--- config.mk ---
export PLATFORM = asap7
export DESIGN_NAME = err_inject_ctrl_flat
export DESIGN_NICKNAME = d
export VERILOG_FILES = /design/src/rtl/err_inject_ctrl_pkg.sv /design/src/rtl/err_inject_ctrl_if.sv /design/src/rtl/err_inject_ctrl_pos_gen.sv /design/src/rtl/err_inject_ctrl.sv /design/src/flat_wrapper.sv
export SDC_FILE = /design/constraint.sdc
export NUM_CORES = 1
export LEC_CHECK = 0
export BUFFER_PORTS_ARGS = -buffer_cell BUFx4_ASAP7_75t_R
export CORE_MARGIN = 0.5
export CORE_UTILIZATION = 45
export CORNER = TC
export CTS_CLUSTER_SIZE = 25
export DETAILED_ROUTE_END_ITERATION = 6
export GPL_TIMING_DRIVEN = 0
export PLACE_DENSITY = 0.78
export SYNTH_ARGS = -nofsm -noshare
export SYNTH_HDL_FRONTEND = slang
export SYNTH_SLANG_ARGS = --single-unit
--- constraint.sdc ---
# times in ps, capacitances in fF
create_clock -name clk -period 1060 [get_ports clk]
set_clock_uncertainty 5 [all_clocks]
set_input_delay 212 -clock clk [delete_from_list [all_inputs] [get_ports clk]]
set_output_delay 212 -clock clk [all_outputs]
set_load 10 [all_outputs]
--- src/rtl/err_inject_ctrl_pkg.sv ---
// Shared definitions for the BERT error-injection controller: default
// widths, run-mode and FSM state encodings, and a small clamp helper.
package err_pkg;

    localparam int DEF_WIDTH = 13;
    localparam int DEF_CNT_W = 16;

    typedef enum logic [1:0] {
        MODE_OFF      = 2'b00,
        MODE_SINGLE   = 2'b01,
        MODE_PERIODIC = 2'b10,
        MODE_BURST    = 2'b11
    } mode_e;

    typedef enum logic [1:0] {
        S_IDLE  = 2'b00,
        S_COUNT = 2'b01,
        S_ARMED = 2'b10
    } state_e;

    // A burst length of zero is treated as a single word
    function automatic logic [3:0] burst_clamp(input logic [3:0] len);
        return (len == 4'd0) ? 4'd1 : len;
    endfunction

endpackage

--- src/rtl/err_inject_ctrl_if.sv ---
// Configuration / status bundle between the BERT sequencer and the
// error-injection controller.
interface err_inject_ctrl_if #(
    parameter int WIDTH = err_pkg::DEF_WIDTH,
    parameter int CNT_W = err_pkg::DEF_CNT_W
) ();
    logic             start;
    logic             stop;
    logic [1:0]       cfg_mode;
    logic [CNT_W-1:0] cfg_period;
    logic [3:0]       cfg_burst_len;
    logic [3:0]       cfg_seed;
    logic             word_valid;
    logic             clr_count;
    logic [WIDTH-1:0] err_mask;
    logic [CNT_W-1:0] err_count;
    logic             busy;
    logic             done;

    modport master (
        output start, stop, cfg_mode, cfg_period, cfg_burst_len, cfg_seed,
               word_valid, clr_count,
        input  err_mask, err_count, busy, done
    );

    modport slave (
        input  start, stop, cfg_mode, cfg_period, cfg_burst_len, cfg_seed,
               word_valid, clr_count,
        output err_mask, err_count, busy, done
    );
endinterface

--- src/rtl/err_inject_ctrl_pos_gen.sv ---
// Modulo-WIDTH bit-position counter with seed load. Exposes the one-hot
// decode of the position that will hold after this clock edge, so the
// caller can register the flip mask without an extra cycle of lag.
module err_pos_gen #(
    parameter int WIDTH = err_pkg::DEF_WIDTH
) (
    input  logic             clk,
    input  logic             rst,
    input  logic             i_load,
    input  logic [3:0]       i_seed,
    input  logic             i_advance,
    output logic [WIDTH-1:0] o_onehot_next
);
    localparam int POS_W = (WIDTH > 1) ? $clog2(WIDTH) : 1;
    localparam logic [POS_W-1:0] POS_LAST = POS_W'(WIDTH - 1);
    localparam logic [POS_W-1:0] POS_ONE  = POS_W'(1'b1);

    logic [POS_W-1:0] r_pos;
    logic [POS_W-1:0] w_pos_next;

    // Next position: seed load wins, otherwise wrap-around increment per consumed word
    always_comb begin
        w_pos_next = r_pos;
        if (i_load) begin
            if (int'(i_seed) >= WIDTH) begin
                w_pos_next = {POS_W{1'b0}};
            end else begin
                w_pos_next = POS_W'(i_seed);
            end
        end else if (i_advance) begin
            if (r_pos == POS_LAST) begin
                w_pos_next = {POS_W{1'b0}};
            end else begin
                w_pos_next = r_pos + POS_ONE;
            end
        end else begin
            w_pos_next = r_pos;
        end
    end

    // Position register
    always_ff @(posedge clk or posedge rst) begin
        if (rst) begin
            r_pos <= {POS_W{1'b0}};
        end else begin
            r_pos <= w_pos_next;
        end
    end

    assign o_onehot_next = {{(WIDTH-1){1'b0}}, 1'b1} << w_pos_next;

endmodule

--- src/rtl/err_inject_ctrl.sv ---
// Error-injection sequencer for the BERT transmit path. Chooses which
// pattern word gets corrupted (single, periodic or burst) and which bit is
// flipped, and counts every injected word with saturation.
module err_inject_ctrl
    import err_pkg::*;
#(
    parameter int WIDTH = DEF_WIDTH,
    parameter int CNT_W = DEF_CNT_W
) (
    input  logic             clk,
    input  logic             rst,
    err_inject_ctrl_if.slave bus
);
    localparam logic [CNT_W-1:0] CNT_ZERO  = {CNT_W{1'b0}};
    localparam logic [CNT_W-1:0] CNT_ONE   = CNT_W'(1'b1);
    localparam logic [CNT_W-1:0] CNT_MAX   = {CNT_W{1'b1}};
    localparam logic [3:0]       BURST_ONE = 4'd1;

    state_e           r_state, w_state_next;
    mode_e            r_mode;
    logic [CNT_W-1:0] r_period, r_cnt, w_period_eff;
    logic [CNT_W-1:0] r_err_count, w_count_next;
    logic [3:0]       r_burst_left;
    logic [WIDTH-1:0] r_err_mask, w_mask_next, w_onehot_next;
    logic             r_done, w_done_next, r_busy;
    logic             w_start_ok, w_consume, w_last_of_run;

    assign w_period_eff  = (bus.cfg_period == CNT_ZERO) ? CNT_ONE : bus.cfg_period;
    assign w_start_ok    = bus.start && !bus.stop && (r_state == S_IDLE);
    assign w_consume     = (r_state == S_ARMED) && bus.word_valid;
    assign w_last_of_run = (r_mode == MODE_SINGLE) ||
                           ((r_mode == MODE_BURST) && (r_burst_left <= BURST_ONE));

    err_pos_gen #(.WIDTH(WIDTH)) u_pos_gen (
        .clk           (clk),
        .rst           (rst),
        .i_load        (w_start_ok),
        .i_seed        (bus.cfg_seed),
        .i_advance     (w_consume),
        .o_onehot_next (w_onehot_next)
    );

    // FSM state register
    always_ff @(posedge clk or posedge rst) begin
        if (rst) begin
            r_state <= S_IDLE;
        end else begin
            r_state <= w_state_next;
        end
    end

    // FSM next state; stop overrides everything
    always_comb begin
        w_state_next = r_state;
        if (bus.stop) begin
            w_state_next = S_IDLE;
        end else begin
            case (r_state)
                S_IDLE: begin
                    if (bus.start && (mode_e'(bus.cfg_mode) != MODE_OFF)) begin
                        w_state_next = (w_period_eff == CNT_ONE) ? S_ARMED : S_COUNT;
                    end else begin
                        w_state_next = S_IDLE;
                    end
                end
                S_COUNT: begin
                    if (bus.word_valid && (r_cnt == CNT_ONE)) begin
                        w_state_next = S_ARMED;
                    end else begin
                        w_state_next = S_COUNT;
                    end
                end
                S_ARMED: begin
                    if (bus.word_valid) begin
                        case (r_mode)
                            MODE_PERIODIC: w_state_next = (r_period == CNT_ONE) ? S_ARMED : S_COUNT;
                            MODE_BURST:    w_state_next = (r_burst_left > BURST_ONE) ? S_ARMED : S_IDLE;
                            default:       w_state_next = S_IDLE;
                        endcase
                    end else begin
                        w_state_next = S_ARMED;
                    end
                end
                default: w_state_next = S_IDLE;
            endcase
        end
    end

    // Next values of the registered outputs: mask, done pulse, saturating count
    always_comb begin
        w_mask_next  = {WIDTH{1'b0}};
        w_done_next  = 1'b0;
        w_count_next = r_err_count;
        if (w_state_next == S_ARMED) begin
            w_mask_next = w_onehot_next;
        end else begin
            w_mask_next = {WIDTH{1'b0}};
        end
        if (w_consume && !bus.stop && w_last_of_run) begin
            w_done_next = 1'b1;
        end else begin
            w_done_next = 1'b0;
        end
        if (bus.clr_count) begin
            w_count_next = w_consume ? CNT_ONE : CNT_ZERO;
        end else if (w_consume && (r_err_count != CNT_MAX)) begin
            w_count_next = r_err_count + CNT_ONE;
        end else begin
            w_count_next = r_err_count;
        end
    end

    // Output registers
    always_ff @(posedge clk or posedge rst) begin
        if (rst) begin
            r_err_mask  <= {WIDTH{1'b0}};
            r_err_count <= CNT_ZERO;
            r_done      <= 1'b0;
            r_busy      <= 1'b0;
        end else begin
            r_err_mask  <= w_mask_next;
            r_err_count <= w_count_next;
            r_done      <= w_done_next;
            r_busy      <= (w_state_next != S_IDLE);
        end
    end

    // Shadow configuration and interval/burst counters
    always_ff @(posedge clk or posedge rst) begin
        if (rst) begin
            r_mode       <= MODE_OFF;
            r_period     <= CNT_ONE;
            r_cnt        <= CNT_ZERO;
            r_burst_left <= BURST_ONE;
        end else if (w_start_ok) begin
            r_mode       <= mode_e'(bus.cfg_mode);
            r_period     <= w_period_eff;
            r_cnt        <= w_period_eff - CNT_ONE;
            r_burst_left <= burst_clamp(bus.cfg_burst_len);
        end else if ((r_state == S_COUNT) && bus.word_valid && !bus.stop) begin
            r_cnt <= r_cnt - CNT_ONE;
        end else if (w_consume && !bus.stop) begin
            if (r_mode == MODE_PERIODIC) begin
                r_cnt <= r_period - CNT_ONE;
            end else if ((r_mode == MODE_BURST) && (r_burst_left > BURST_ONE)) begin
                r_burst_left <= r_burst_left - BURST_ONE;
            end
        end
    end

    assign bus.err_mask  = r_err_mask;
    assign bus.err_count = r_err_count;
    assign bus.busy      = r_busy;
    assign bus.done      = r_done;

endmodule
--- src/flat_wrapper.sv ---
// flat-port wrapper written by rule: the top's interface ports become plain ports
module err_inject_ctrl_flat import err_pkg::*;
#(
    parameter int WIDTH = DEF_WIDTH,
    parameter int CNT_W = DEF_CNT_W
)
  (clk, rst, bus_start, bus_stop, bus_cfg_mode, bus_cfg_period, bus_cfg_burst_len, bus_cfg_seed, bus_word_valid, bus_clr_count, bus_err_mask, bus_err_count, bus_busy, bus_done);
  err_inject_ctrl_if #(.WIDTH(WIDTH), .CNT_W(CNT_W)) bus_i ();
  input  logic clk;
  input  logic rst;
  input wire logic [$bits(bus_i.start)-1:0] bus_start;
  input wire logic [$bits(bus_i.stop)-1:0] bus_stop;
  input wire logic [$bits(bus_i.cfg_mode)-1:0] bus_cfg_mode;
  input wire logic [$bits(bus_i.cfg_period)-1:0] bus_cfg_period;
  input wire logic [$bits(bus_i.cfg_burst_len)-1:0] bus_cfg_burst_len;
  input wire logic [$bits(bus_i.cfg_seed)-1:0] bus_cfg_seed;
  input wire logic [$bits(bus_i.word_valid)-1:0] bus_word_valid;
  input wire logic [$bits(bus_i.clr_count)-1:0] bus_clr_count;
  output wire logic [$bits(bus_i.err_mask)-1:0] bus_err_mask;
  output wire logic [$bits(bus_i.err_count)-1:0] bus_err_count;
  output wire logic [$bits(bus_i.busy)-1:0] bus_busy;
  output wire logic [$bits(bus_i.done)-1:0] bus_done;
  assign bus_i.start = bus_start;
  assign bus_i.stop = bus_stop;
  assign bus_i.cfg_mode = bus_cfg_mode;
  assign bus_i.cfg_period = bus_cfg_period;
  assign bus_i.cfg_burst_len = bus_cfg_burst_len;
  assign bus_i.cfg_seed = bus_cfg_seed;
  assign bus_i.word_valid = bus_word_valid;
  assign bus_i.clr_count = bus_clr_count;
  assign bus_err_mask = bus_i.err_mask;
  assign bus_err_count = bus_i.err_count;
  assign bus_busy = bus_i.busy;
  assign bus_done = bus_i.done;
  err_inject_ctrl #(.WIDTH(WIDTH), .CNT_W(CNT_W)) u_core (.clk(clk), .rst(rst), .bus(bus_i));
endmodule
# --- Word level (Yosys, flattened, before mapping) ---
# Index checks and enable logic that the tools add are counted.
word_totals:
  regBits: 75
  input_bits: 32
  out_inout_bits: 31
  elab_cells: 88
op_classes:
  addsub: 6
  order_cmp: 3
  n_eq_ne: 13
  shift: 1
  n_mux: 29
  reduce_logical: 26
ops:
  columns: ["op", "n"]
  rows:
  - ["16-bit two-way mux", 7]
  - ["16-bit by 1-bit == test with 1-bit output (second input constant)", 3]
  - ["16-bit by 1-bit subtractor with 16-bit output (second input constant)", 3]
  - ["4-bit two-way mux", 10]
  - ["16-bit by 1-bit adder with 16-bit output (second input constant)", 1]
  - ["16-bit zero test", 1]
  - ["16-bit != test (second input constant)", 1]
  - ["2-bit two-way mux", 7]
  - ["13-bit two-way mux", 1]
  - ["1-bit by 4-bit << shifter with 13-bit output (first input constant)", 1]
  - ["1-bit logical AND", 12]
  - ["2-bit nonzero test", 5]
  - ["2-bit == test (second input constant)", 4]
  - ["2-bit one-hot mux with 3 select lines", 1]
  - ["3-bit nonzero test", 2]
  - ["4-bit by 1-bit adder with 4-bit output (second input constant)", 1]
  - ["2-bit by 1-bit == test with 1-bit output (second input constant)", 2]
  - ["4-bit == test (second input constant)", 1]
  - ["4-bit greater-or-equal comparator (second input constant)", 1]
  - ["4-bit by 1-bit > comparator with 1-bit output (second input constant)", 1]
  - ["4-bit by 1-bit less-or-equal comparator with 1-bit output (second input constant)", 1]
  - ["4-bit zero test", 1]
  - ["2-bit != test (second input constant)", 2]
  - ["2-bit one-hot mux with 2 select lines", 1]
  - ["other kinds (7)", 8]

# --- Depth between registers and ports, before layout ---
# Gate-level depths: netlist (run 1).
logic_depth:
  word_depth: 9
  depth_mapped: 10

# --- Modules after synthesis ---
# From an unflattened synthesis (run 1), not the netlist that was laid out.
unflattened:
  cells_unflattened: 518
  hier_area_um2: 72.375
modules_own_cells:
  columns: ["mod", "n_inst", "cells_each", "area_each_um2", "seq_area_each_um2"]
  rows:
  - ["err_inject_ctrl", 1, 455, 65.231, 26.915]
  - ["err_pos_gen", 1, 63, 7.144, 1.516]

# --- Worst setup path after synthesis (run 1) ---
# OpenSTA, ideal clock, no wires.
synth_timing:
  kind: "input port to flip-flop"
  start: "input bus_cfg_period[15]"
  end: "register u_core.r_err_mask[5] (netlist: u_core.bus.err_mask[5])"
  setup_time_ps: 22.4
  arrival_time_ps: 422.8
  t_required_ps: 1032.6
  setup_slack_ps: 609.8
  cell_stages: 6
  cell_sequence: "OR5x1 -> OR3x1 -> NOR2x1 -> AO32x1 -> OA211x2 -> AND4x1"
synth_between:
  elab_chain_cells: 9
synth_rtl:
  columns: ["element", "line_no", "source"]
  rows:
  - ["from (decl)", "flat_wrapper.sv:14", "input wire logic [$bits(bus_i.cfg_period)-1:0] bus_cfg_period;"]
  - ["16-bit zero test", "err_inject_ctrl.sv:28", "assign w_period_eff = (bus.cfg_period == CNT_ZERO) ? CNT_ONE : bus.cfg_period;"]
  - ["16-bit two-way mux (*)", "err_inject_ctrl.sv:28", null]
  - ["16-bit by 1-bit == test with 1-bit output (*)", "err_inject_ctrl.sv:61", "w_state_next = (w_period_eff == CNT_ONE) ? S_ARMED : S_COUNT;"]
  - ["2-bit two-way mux (*)", "err_inject_ctrl.sv:61", null]
  - ["2-bit two-way mux (*)", "err_inject_ctrl.sv:60", "if (bus.start && (mode_e'(bus.cfg_mode) != MODE_OFF)) begin"]
  - ["2-bit one-hot mux with 3 select lines (*)", "err_inject_ctrl.sv:58", "case (r_state)"]
  - ["2-bit two-way mux (*)", "err_inject_ctrl.sv:55", "if (bus.stop) begin"]
  - ["2-bit == test (*)", "err_inject_ctrl.sv:94", "if (w_state_next == S_ARMED) begin"]
  - ["13-bit two-way mux (*)", "err_inject_ctrl.sv:94", null]
  - ["net u_core.w_mask_next[5]", "err_inject_ctrl.sv:24", "logic [WIDTH-1:0] r_err_mask, w_mask_next, w_onehot_next;"]
  - ["to (signal assigned)", "err_inject_ctrl.sv:116", "r_err_mask <= {WIDTH{1'b0}};"]
  - ["to (signal assigned)", "err_inject_ctrl.sv:121", "r_err_mask <= w_mask_next;"]
  - ["to (decl)", "err_inject_ctrl.sv:24", null]
# Mark *: on every way through the listed nets, which the timed path passes. The rest lies on a longest branch.
# A chain may end at the register's enable or synchronous reset.

# --- Worst setup path in the final report (run 1) ---
layout_timing:
  start: "input bus_cfg_period[14]"
  end: "register u_core.r_err_mask[5] (netlist: u_core.bus.err_mask[5])"
# The elaborated chain is that of the path after synthesis.

==> flow_metrics.env, run 1 <==
export IMPL_drt_total_wl_mm=1.44
export IMPL_rows=46
export IMPL_ant_nets=0
export IMPL_swShare_pct=36.6
export IMPL_first_global_vias=4885
export IMPL_startpoint_type="primary input"
export IMPL_r2r_cells=7
export IMPL_cts_buffer_depth=2
export IMPL_grt_pass1_wl_mm=2.38
export IMPL_start_util_pct=45.5
export IMPL_pwr_share_comb_pct=30.4
export IMPL_hold_depth=1
export IMPL_wl_per_cell_um=1.94
export IMPL_post_route_min_period_ps=442
export IMPL_layout_area_overhead_vs_synth_pct=20.4
export IMPL_die_area_um2=183
export IMPL_power_total_mw=0.208
export IMPL_pwr_share_seq_pct=42.8
export IMPL_critPathCaptureType="register"
export IMPL_tightest_slew_ps=91.8
export IMPL_hold_viol=0
export IMPL_powerDensity_nw_per_um2=2440
export IMPL_drc=0
export IMPL_period_share_pct=41.7
export IMPL_drv_cap=0
export IMPL_htreeDepth=3
export IMPL_synth_area_um2=70.6
export IMPL_setup_violations=0
export IMPL_synth_distinct_cells=41
export IMPL_rsz0062_at_grt="false"
export IMPL_globalRouteTotalUtil_pct=10.3
export IMPL_drt_iter0_markers=168
export IMPL_postCtsHoldBufs=0
export IMPL_synth_avg_cell_area_um2=0.141
export IMPL_io_buffers=60
export IMPL_required_ps=1101
export IMPL_max_stage_delay_ps=60
export IMPL_cts_buffers=9
export IMPL_clkSlewWorstSetupHoldPaths_ps=25
export IMPL_drive_gt1_share_pct=36.3
export IMPL_max_freq_ghz=2.26
export IMPL_p_sw_mw=0.0759
export IMPL_ir_drop_uv=716
export IMPL_crit_type="primary input to register"
export IMPL_final_nets=678
export IMPL_ctsRootBufferMaster="BUFx4"
export IMPL_synth_warnings=1
export IMPL_leakage_nw=63.4
export IMPL_slew_headroom_pct=71.3
export IMPL_avgViaCountPerCell=7.05
export IMPL_crit_path_top_delay_cell="OR5x1"
export IMPL_final_cell_mix="DFFASRHQNx1 (75), TIEHIx1 (75), BUFx4 (69), INVx1 (55), AND3x1 (35)"
export IMPL_arrival_ps=483
export IMPL_num_vias=5236
export IMPL_boundaryPins=63
export IMPL_crit_fanout=7
export IMPL_slew_violations=0
export IMPL_intPower_mw=0.132
export IMPL_grt_max_degree=32
export IMPL_path_cells="BUFx4 -> OR5x1 -> OR3x1 -> NOR2x1 -> AO32x1 -> OA211x2 -> AND4x1"
export IMPL_clk_latency_ps=66
export IMPL_place_gp_congestion=0.581
export IMPL_coreArea_um2=155
export IMPL_ys_ff_latch=75
export IMPL_status="complete, no violations"
export IMPL_first_pass_iters=4
export IMPL_cts_repair_resize_count=0
export IMPL_wl_m2_um=492
export IMPL_dr_wl_m3_um=770
export IMPL_syn_inst=499
export IMPL_dp_hpwl_mm=1.11
export IMPL_die_w_um=13.5
export IMPL_synth_seq_area_share_pct=40.3
export IMPL_clockPowerShare_pct=26.8
export IMPL_cts_tree="done"
export IMPL_die_h_um=13.5
export IMPL_cts_setup_buffers=0
export IMPL_fin_tns_setup_ps=0
export IMPL_clock_sinks=75
export IMPL_antenna_cells=0
export IMPL_gr_total_overflow=0
export IMPL_wl_m4_um=150
export IMPL_hp_class="register to register"
[kinds of logic (layout without fill, tap and decap cells)]
| family | count (synthesis) | after routing | share of synthesized area [%] |
|---|---|---|---|
| compound gates | 116 | 116 | 18.8 |
| buf+inv | 81 | 159 | 6.34 |
| simple gates | 184 | 184 | 24.9 |
| flops | 75 | 75 | 40.3 |
| other cells | 1 | 75 | 0.0620 |
| xor+xnor | 42 | 42 | 9.57 |
[final cells by class]
| type | count | area [um^2] |
|---|---|---|
| Clock inverter | 6 | 0.583 |
| Fill cell | 775 | 70.0 |
| Clock buffer | 10 | 1.12 |
| Multi-Input combinational cell | 342 | 37.6 |
| Tie cell | 75 | 3.28 |
| Tap cell | 92 | 2.68 |
| Inverter | 59 | 2.64 |
| Buffer | 22 | 1.85 |
| Sequential cell | 75 | 28.4 |
| Timing Repair Buffer | 62 | 6.77 |
[registers in the layout, summed over array words and instances, names as in the netlist]
signal	cells
u_core.r_mode	2
u_core.bus.done	1
u_core.bus.err_count	16
u_core.r_period	16
u_core.r_burst_left	4
u_core.bus.err_mask	13
u_core.r_state	2
u_core.bus.busy	1
u_core.r_cnt	16
u_core.u_pos_gen.r_pos	4
[final timing paths]
| path | start | slack (ps) | end |
|---|---|---|---|
| worst min-delay path | u_core.bus.err_count[15] | 58 | u_core.bus.err_count[15] |
| worst max register to register | u_core.r_state[0] | 714 | u_core.r_cnt[2] |
| max in group asynchronous | rst | 796 | u_core.r_period[0] |
| min in group asynchronous | rst | 163 | u_core.bus.err_count[9] |
| worst max-delay path | bus_cfg_period[14] | 618 | u_core.bus.err_mask[5] |
| worst min register to register | u_core.bus.err_count[15] | 58 | u_core.bus.err_count[15] |
[stage by stage]
step | util, % | hold WS [ps] | std cells | area [um^2] | setup slack (ps)
2_1_floorplan | - | 54.2 | 573 | 73.8 | 555
3_3_place_gp | 53.3 | 56.7 | 725 | 82.6 | 455
3_5_place_dp | 53.7 | 58.8 | 727 | 83.3 | 554
4_1_cts | 54.8 | 57.9 | 743 | 85.0 | 624
5_1_grt | 54.8 | 61.2 | 743 | 85.0 | 621
6_report | 54.8 | 57.6 | 743 | 85.0 | 618
[Yosys cell counts (all sizes together)]
master     instances  area, um^2
AND2              25        2.19
AND3              36        3.16
AND4              21        2.14
AND5               4       0.467
AO21              19        1.66
AO22               2       0.262
AO221              5       0.729
AO32               3       0.350
AOI21             11        1.28
AOI211             3       0.525
AOI22              1       0.146
AOI221             3       0.612
BUF               22        1.85
DFFASRHQN         75        28.4
INV               59        2.62
NAND2             32        2.92
NAND3              2       0.321
NOR2              12        1.17
NOR3               4       0.642
OA21              32        3.27
OA211             20        2.33
OA31               1       0.219
OAI21             15        1.75
OAI22              1       0.146
OR2                6       0.525
OR3               25        2.20
OR4               11        1.12
OR5                6       0.714
TIEHI              1      0.0437
XNOR2             27        4.34
XOR2              15        2.41
[critical path: cells and delay by family]
kind | cells | cell delay (ps)
AOI/OAI and AO/OA | 2 | 79
buffers and inverters | 1 | 25
and+or+nand+nor | 4 | 164
[power by group through the flow]
stage	Combinational, mW	Sequential [mW]	Clock (mW)
CTS	0.0628	0.0887	0.0562
finish	0.0631	0.0888	0.0557
detailed placement	0.0625	0.0907	0
floorplan	0.0526	0.0888	0
global placement	0.0608	0.0904	0
global route	0.0660	0.0897	0.0590
[routing by layer]
layer  up-vias  track usage, %  part of all wire [%]
M3         343            22.2                    53
M7           -               0                     0
M2        2896            23.2                    34
M5           2            2.60                   1.9
M4          33            1.72                    10
M1        1962               -                     -
M6           0               0                     0
No activity file was read; power rests on OpenSTA's default activity.
==> run 2: changes to the inputs <==
--- a/config.mk
+++ b/config.mk
@@ -12,7 +12,7 @@
 export CTS_CLUSTER_SIZE = 25
 export DETAILED_ROUTE_END_ITERATION = 6
 export GPL_TIMING_DRIVEN = 0
-export PLACE_DENSITY = 0.78
+export PLACE_DENSITY = 0.8
 export SYNTH_ARGS = -nofsm -noshare
 export SYNTH_HDL_FRONTEND = slang
 export SYNTH_SLANG_ARGS = --single-unit
==> constraint.sdc (replaced) <==
# times in ps, capacitances in fF
create_clock -name clk -period 367 [get_ports clk]
set_clock_uncertainty 5 [all_clocks]
set_input_delay 73.4 -clock clk [delete_from_list [all_inputs] [get_ports clk]]
set_output_delay 73.4 -clock clk [all_outputs]
set_load 10 [all_outputs]
==> flow_metrics.env, run 2 (synthesis results as in run 1) <==
export IMPL_htreeDepth=3
export IMPL_num_vias=5246
export IMPL_crit_path_top_delay_cell="DFFASRHQNx1"
export IMPL_arrival_ps=389
export IMPL_final_nets=678
export IMPL_grt_pass1_wl_mm=2.32
export IMPL_drv_cap=0
export IMPL_final_cell_mix="DFFASRHQNx1 (75), TIEHIx1 (75), BUFx4 (69), INVx1 (55), AND3x1 (35)"
export IMPL_hold_depth=2
export IMPL_clkSlewWorstSetupHoldPaths_ps=26
export IMPL_hp_class="primary input to register"
export IMPL_drive_gt1_share_pct=36.3
export IMPL_tightest_slew_ps=111
export IMPL_gr_total_overflow=0
export IMPL_dp_hpwl_mm=1.09
export IMPL_startpoint_type="register"
export IMPL_setup_violations=0
export IMPL_status="complete, no violations"
export IMPL_drt_iter0_markers=140
export IMPL_cts_buffer_depth=2
export IMPL_ant_nets=0
export IMPL_first_global_vias=4865
export IMPL_ctsRootBufferMaster="BUFx4"
export IMPL_wl_m2_um=485
export IMPL_powerDensity_nw_per_um2=6980
export IMPL_coreArea_um2=155
export IMPL_globalRouteTotalUtil_pct=9.98
export IMPL_critPathTopFamily="simple AND/OR/NAND/NOR gates"
export IMPL_final_area_um2=84.9
export IMPL_die_w_um=13.5
export IMPL_rsz0062_at_grt="false"
export IMPL_leakage_nw=63.2
export IMPL_rrSetupSlack_ps=19
export IMPL_cts_tree="done"
export IMPL_cp_depth=7
export IMPL_placed_area_um2=83.3
export IMPL_timing_rr_end="u_core.r_cnt[2]"
export IMPL_r2r_cells=7
export IMPL_wl_m4_um=153
export IMPL_required_ps=408
export IMPL_max_stage_delay_ps=83
export IMPL_boundaryPins=63
export IMPL_clk_latency_ps=65
export IMPL_dr_wl_m3_um=755
export IMPL_critPathCapture="u_core.r_cnt[2]"
export IMPL_path_cells="INVx1 -> OR5x1 -> OA211x2 -> BUFx4f -> BUFx3 -> OR3x1 -> OAI21x1"
export IMPL_grt_max_degree=30
export IMPL_antenna_cells=0
export IMPL_clock_sinks=75
export IMPL_slew_violations=0
export IMPL_startpoint="u_core.r_state[0]"
export IMPL_slew_headroom_pct=65.4
export IMPL_crit_fanout=10
export IMPL_dp_cells=727
export IMPL_critPathCaptureType="register"
export IMPL_avgViaCountPerCell=7.06
export IMPL_cts_buffers=9
export IMPL_layout_area_overhead_vs_synth_pct=20.3
export IMPL_drc=0
export IMPL_r2r_start="u_core.r_state[0]"
export IMPL_drt_total_wl_mm=1.43
export IMPL_path_buf_inv=3
export IMPL_place_gp_congestion=0.581
export IMPL_ir_drop_uv=2560
export IMPL_period_share_pct=94.9
export IMPL_rows=46
export IMPL_post_route_min_period_ps=348
export IMPL_whs_ps=20.1
export IMPL_die_h_um=13.5
export IMPL_first_pass_iters=4
export IMPL_cts_repair_resize_count=0
export IMPL_die_area_um2=183
export IMPL_postCtsHoldBufs=0
export IMPL_io_buffers=60
export IMPL_crit_type="register to register"
export IMPL_cts_setup_buffers=0
export IMPL_stdcell_count=743
export IMPL_max_freq_ghz=2.87
export IMPL_wl_per_cell_um=1.92
export IMPL_start_util_pct=45.5
export IMPL_hold_viol=0
export IMPL_final_util_pct=54.8
==> run 2: cell type report <==
class / count / area, um^2
Fill cell: 754 / 70.1
Multi-Input combinational cell: 342 / 37.6
Sequential cell: 75 / 28.4
Timing Repair Buffer: 62 / 6.77
Tie cell: 75 / 3.28
Tap cell: 92 / 2.68
Inverter: 59 / 2.64
Buffer: 22 / 1.85
Clock buffer: 11 / 1.17
Clock inverter: 5 / 0.452
==> run 2: per-stage QoR <==
| stage | power, mW | TNS (ps) | setup WS [ps] |
|---|---|---|---|
| CTS | 0.593 | 0 | 23.6 |
| finish | 0.593 | 0 | 18.8 |
| detailed placement | 0.442 | 0 | 0.796 |
| floorplan | 0.408 | 0 | 0.105 |
| global placement | 0.437 | -196 | -97.9 |
| global route | 0.612 | 0 | 11.1 |
==> run 2: report_power, final <==
part | internal, mW | total (mW) | switching (mW)
logic | 0.0981 | 0.182 | 0.0838
clock network | 0.0630 | 0.155 | 0.0915
registers | 0.217 | 0.256 | 0.0389
total | 0.378 | 0.593 | 0.214
==> run 2: worst register-to-register path, delay by kind of cell, from the launching register on <==
| family | cells | stage delay, ps |
|---|---|---|
| flops | 1 | 83 |
| buf+inv | 3 | 93 |
| compound gates | 2 | 49 |
| simple gates | 2 | 99 |
==> run 2: how the worst min path moves through the flow <==
| stage | startpoint | endpoint | slack, ps |
|---|---|---|---|
| floorplan | u_core.bus.err_count[15] | u_core.bus.err_count[15] | 54 |
| global placement | u_core.bus.err_count[15] | u_core.bus.err_count[15] | 57 |
| detailed placement | u_core.bus.err_count[15] | u_core.bus.err_count[15] | 58 |
| CTS | bus_clr_count | u_core.bus.err_count[15] | 19 |
| global route | bus_clr_count | u_core.bus.err_count[15] | 18 |
| finish | bus_clr_count | u_core.bus.err_count[15] | 20 |
==> run 2: layer usage <==
layer | global-route usage (%) | share of wire (%) | up-vias
M7 | 0 | 0 | -
M6 | 0 | 0 | 0
M5 | 2.19 | 2.2 | 0
M4 | 2.61 | 11 | 33
M3 | 21.8 | 53 | 353
M2 | 21.7 | 34 | 2898
M1 | - | - | 1962
==> run 3: changes to the inputs <==
--- a/config.mk
+++ b/config.mk
@@ -5,14 +5,14 @@
 export SDC_FILE = /design/constraint.sdc
 export NUM_CORES = 1
 export LEC_CHECK = 0
-export BUFFER_PORTS_ARGS = -buffer_cell BUFx4_ASAP7_75t_R
 export CORE_MARGIN = 0.5
 export CORE_UTILIZATION = 45
 export CORNER = TC
 export CTS_CLUSTER_SIZE = 25
 export DETAILED_ROUTE_END_ITERATION = 6
+export DONT_BUFFER_PORTS = 1
 export GPL_TIMING_DRIVEN = 0
-export PLACE_DENSITY = 0.8
+export PLACE_DENSITY = 0.74
 export SYNTH_ARGS = -nofsm -noshare
 export SYNTH_HDL_FRONTEND = slang
 export SYNTH_SLANG_ARGS = --single-unit
==> constraint.sdc (replaced) <==
# times in ps, capacitances in fF
create_clock -name clk -period 385 [get_ports clk]
set_clock_uncertainty 5 [all_clocks]
set_input_delay 96.25 -clock clk [delete_from_list [all_inputs] [get_ports clk]]
set_output_delay 96.25 -clock clk [all_outputs]
set_load 10 [all_outputs]
==> flow_metrics.env, run 3 (synthesis results as in run 1) <==
export IMPL_whs_ps=21.1
export IMPL_wl_per_cell_um=2.08
export IMPL_ir_drop_uv=2640
export IMPL_leakage_nw=52.7
export IMPL_antenna_cells=0
export IMPL_setup_ws_ps=40.5
export IMPL_avgViaCountPerCell=7.32
export IMPL_swShare_pct=35.7
export IMPL_crit_path_top_delay_cell="DFFASRHQNx1"
export IMPL_cts_buffers=9
export IMPL_drt_iter0_markers=160
export IMPL_hp_class="primary input to register"
export IMPL_drc=0
export IMPL_powerDensity_nw_per_um2=7020
export IMPL_path_buf_inv=3
export IMPL_first_global_vias=4606
export IMPL_gr_total_overflow=0
export IMPL_critPathTopFamily="simple AND/OR/NAND/NOR gates"
export IMPL_cts_buffer_depth=2
export IMPL_fin_tns_setup_ps=0
export IMPL_cts_tree="done"
export IMPL_p_sw_mw=0.197
export IMPL_period_share_pct=89.5
export IMPL_placed_area_um2=77.1
export IMPL_crit_type="register to register"
export IMPL_crit_fanout=10
export IMPL_hold_viol=0
export IMPL_setup_violations=0
export IMPL_ant_nets=0
export IMPL_final_nets=618
export IMPL_coreArea_um2=155
export IMPL_critPathCaptureType="register"
export IMPL_arrival_ps=384
export IMPL_die_h_um=13.5
export IMPL_rsz0062_at_grt="false"
export IMPL_die_w_um=13.5
export IMPL_path_cells="INVx1 -> OR5x1 -> OA211x2 -> BUFx4f -> BUFx3 -> OR3x1 -> OAI21x1"
export IMPL_pwr_share_comb_pct=29.1
export IMPL_rows=46
export IMPL_globalRouteTotalUtil_pct=9.90
export IMPL_clockPowerShare_pct=26.7
export IMPL_cts_setup_buffers=0
export IMPL_slew_headroom_pct=66.4
export IMPL_clk_latency_ps=65
export IMPL_final_area_um2=78.8
export IMPL_clock_sinks=75
export IMPL_postCtsHoldBufs=0
export IMPL_place_gp_congestion=0.577
export IMPL_start_util_pct=45.5
export IMPL_num_vias=4999
export IMPL_max_stage_delay_ps=82
export IMPL_tightest_slew_ps=107
export IMPL_boundaryPins=63
export IMPL_cts_repair_resize_count=0
export IMPL_die_area_um2=183
export IMPL_dp_hpwl_mm=1.08
export IMPL_clkSlewWorstSetupHoldPaths_ps=24
export IMPL_drv_cap=0
export IMPL_htreeDepth=3
export IMPL_post_place_ws_ps=21.1
export IMPL_max_freq_ghz=2.90
export IMPL_ctsRootBufferMaster="BUFx4"
export IMPL_layout_area_overhead_vs_synth_pct=11.6
export IMPL_intPower_mw=0.355
export IMPL_startpoint_type="register"
export IMPL_grt_pass1_wl_mm=2.29
export IMPL_slew_violations=0
export IMPL_first_pass_iters=4
export IMPL_io_buffers=0
export IMPL_required_ps=425
export IMPL_status="complete, no violations"
export IMPL_post_route_min_period_ps=344
export IMPL_drive_gt1_share_pct=29.8
export IMPL_final_cell_mix="DFFASRHQNx1 (75), TIEHIx1 (75), INVx1 (55), AND3x1 (35), OA21x2 (32)"
export IMPL_drt_total_wl_mm=1.42
export IMPL_pwr_share_seq_pct=44.2
export IMPL_grt_max_degree=32
-- run 3: path summary, 6_finish.rpt --
kind	from	endpoint	slack, ps	cells after the start
worst max-delay path	u_core.r_state[0]	u_core.r_cnt[2]	41	7
worst min-delay path	bus_stop	u_core.r_state[0]	21	1
worst max register to register	u_core.r_state[0]	u_core.r_cnt[2]	41	7
worst min register to register	u_core.bus.err_count[15]	u_core.bus.err_count[15]	57	1
max in group asynchronous	rst	u_core.r_burst_left[0]	262	2
min in group asynchronous	rst	u_core.bus.err_count[9]	22	1
-- run 3: cell type report --
cell class	instances	area, um^2
multi-input combinational	342	37.6
clock inverter	5	0.437
tap	92	2.68
sequential	75	28.4
clock buffer	11	1.20
tie	75	3.28
inverter	59	2.64
timing repair buffer	2	0.642
fill	778	76.2
buffer	22	1.85
-- run 3: power groups by stage --
stage,combinational [mW],sequential (mW),clock [mW]
5_1_grt,0.168,0.247,0.158
3_5_place_dp,0.159,0.250,0
4_1_cts,0.160,0.244,0.151
6_report,0.161,0.244,0.147
3_3_place_gp,0.155,0.249,0
2_1_floorplan,0.145,0.244,0
-- run 3: per-stage QoR --
step,utilization [%],total power [mW],cells
final,50.8,0.553,683
after global routing,50.8,0.573,683
after CTS,50.8,0.555,683
after detailed placement,49.8,0.409,667
after global placement,49.4,0.404,665
after floorplan,-,0.389,573
-- run 3: per-layer routing --
metal  part of all wire [%]  GRT usage (%)  wire, um
M7                        0              0         0
M6                        0              0         0
M5                      3.1           2.95        44
M4                       12           2.83       167
M3                       50           20.1       708
M2                       35           22.5       504
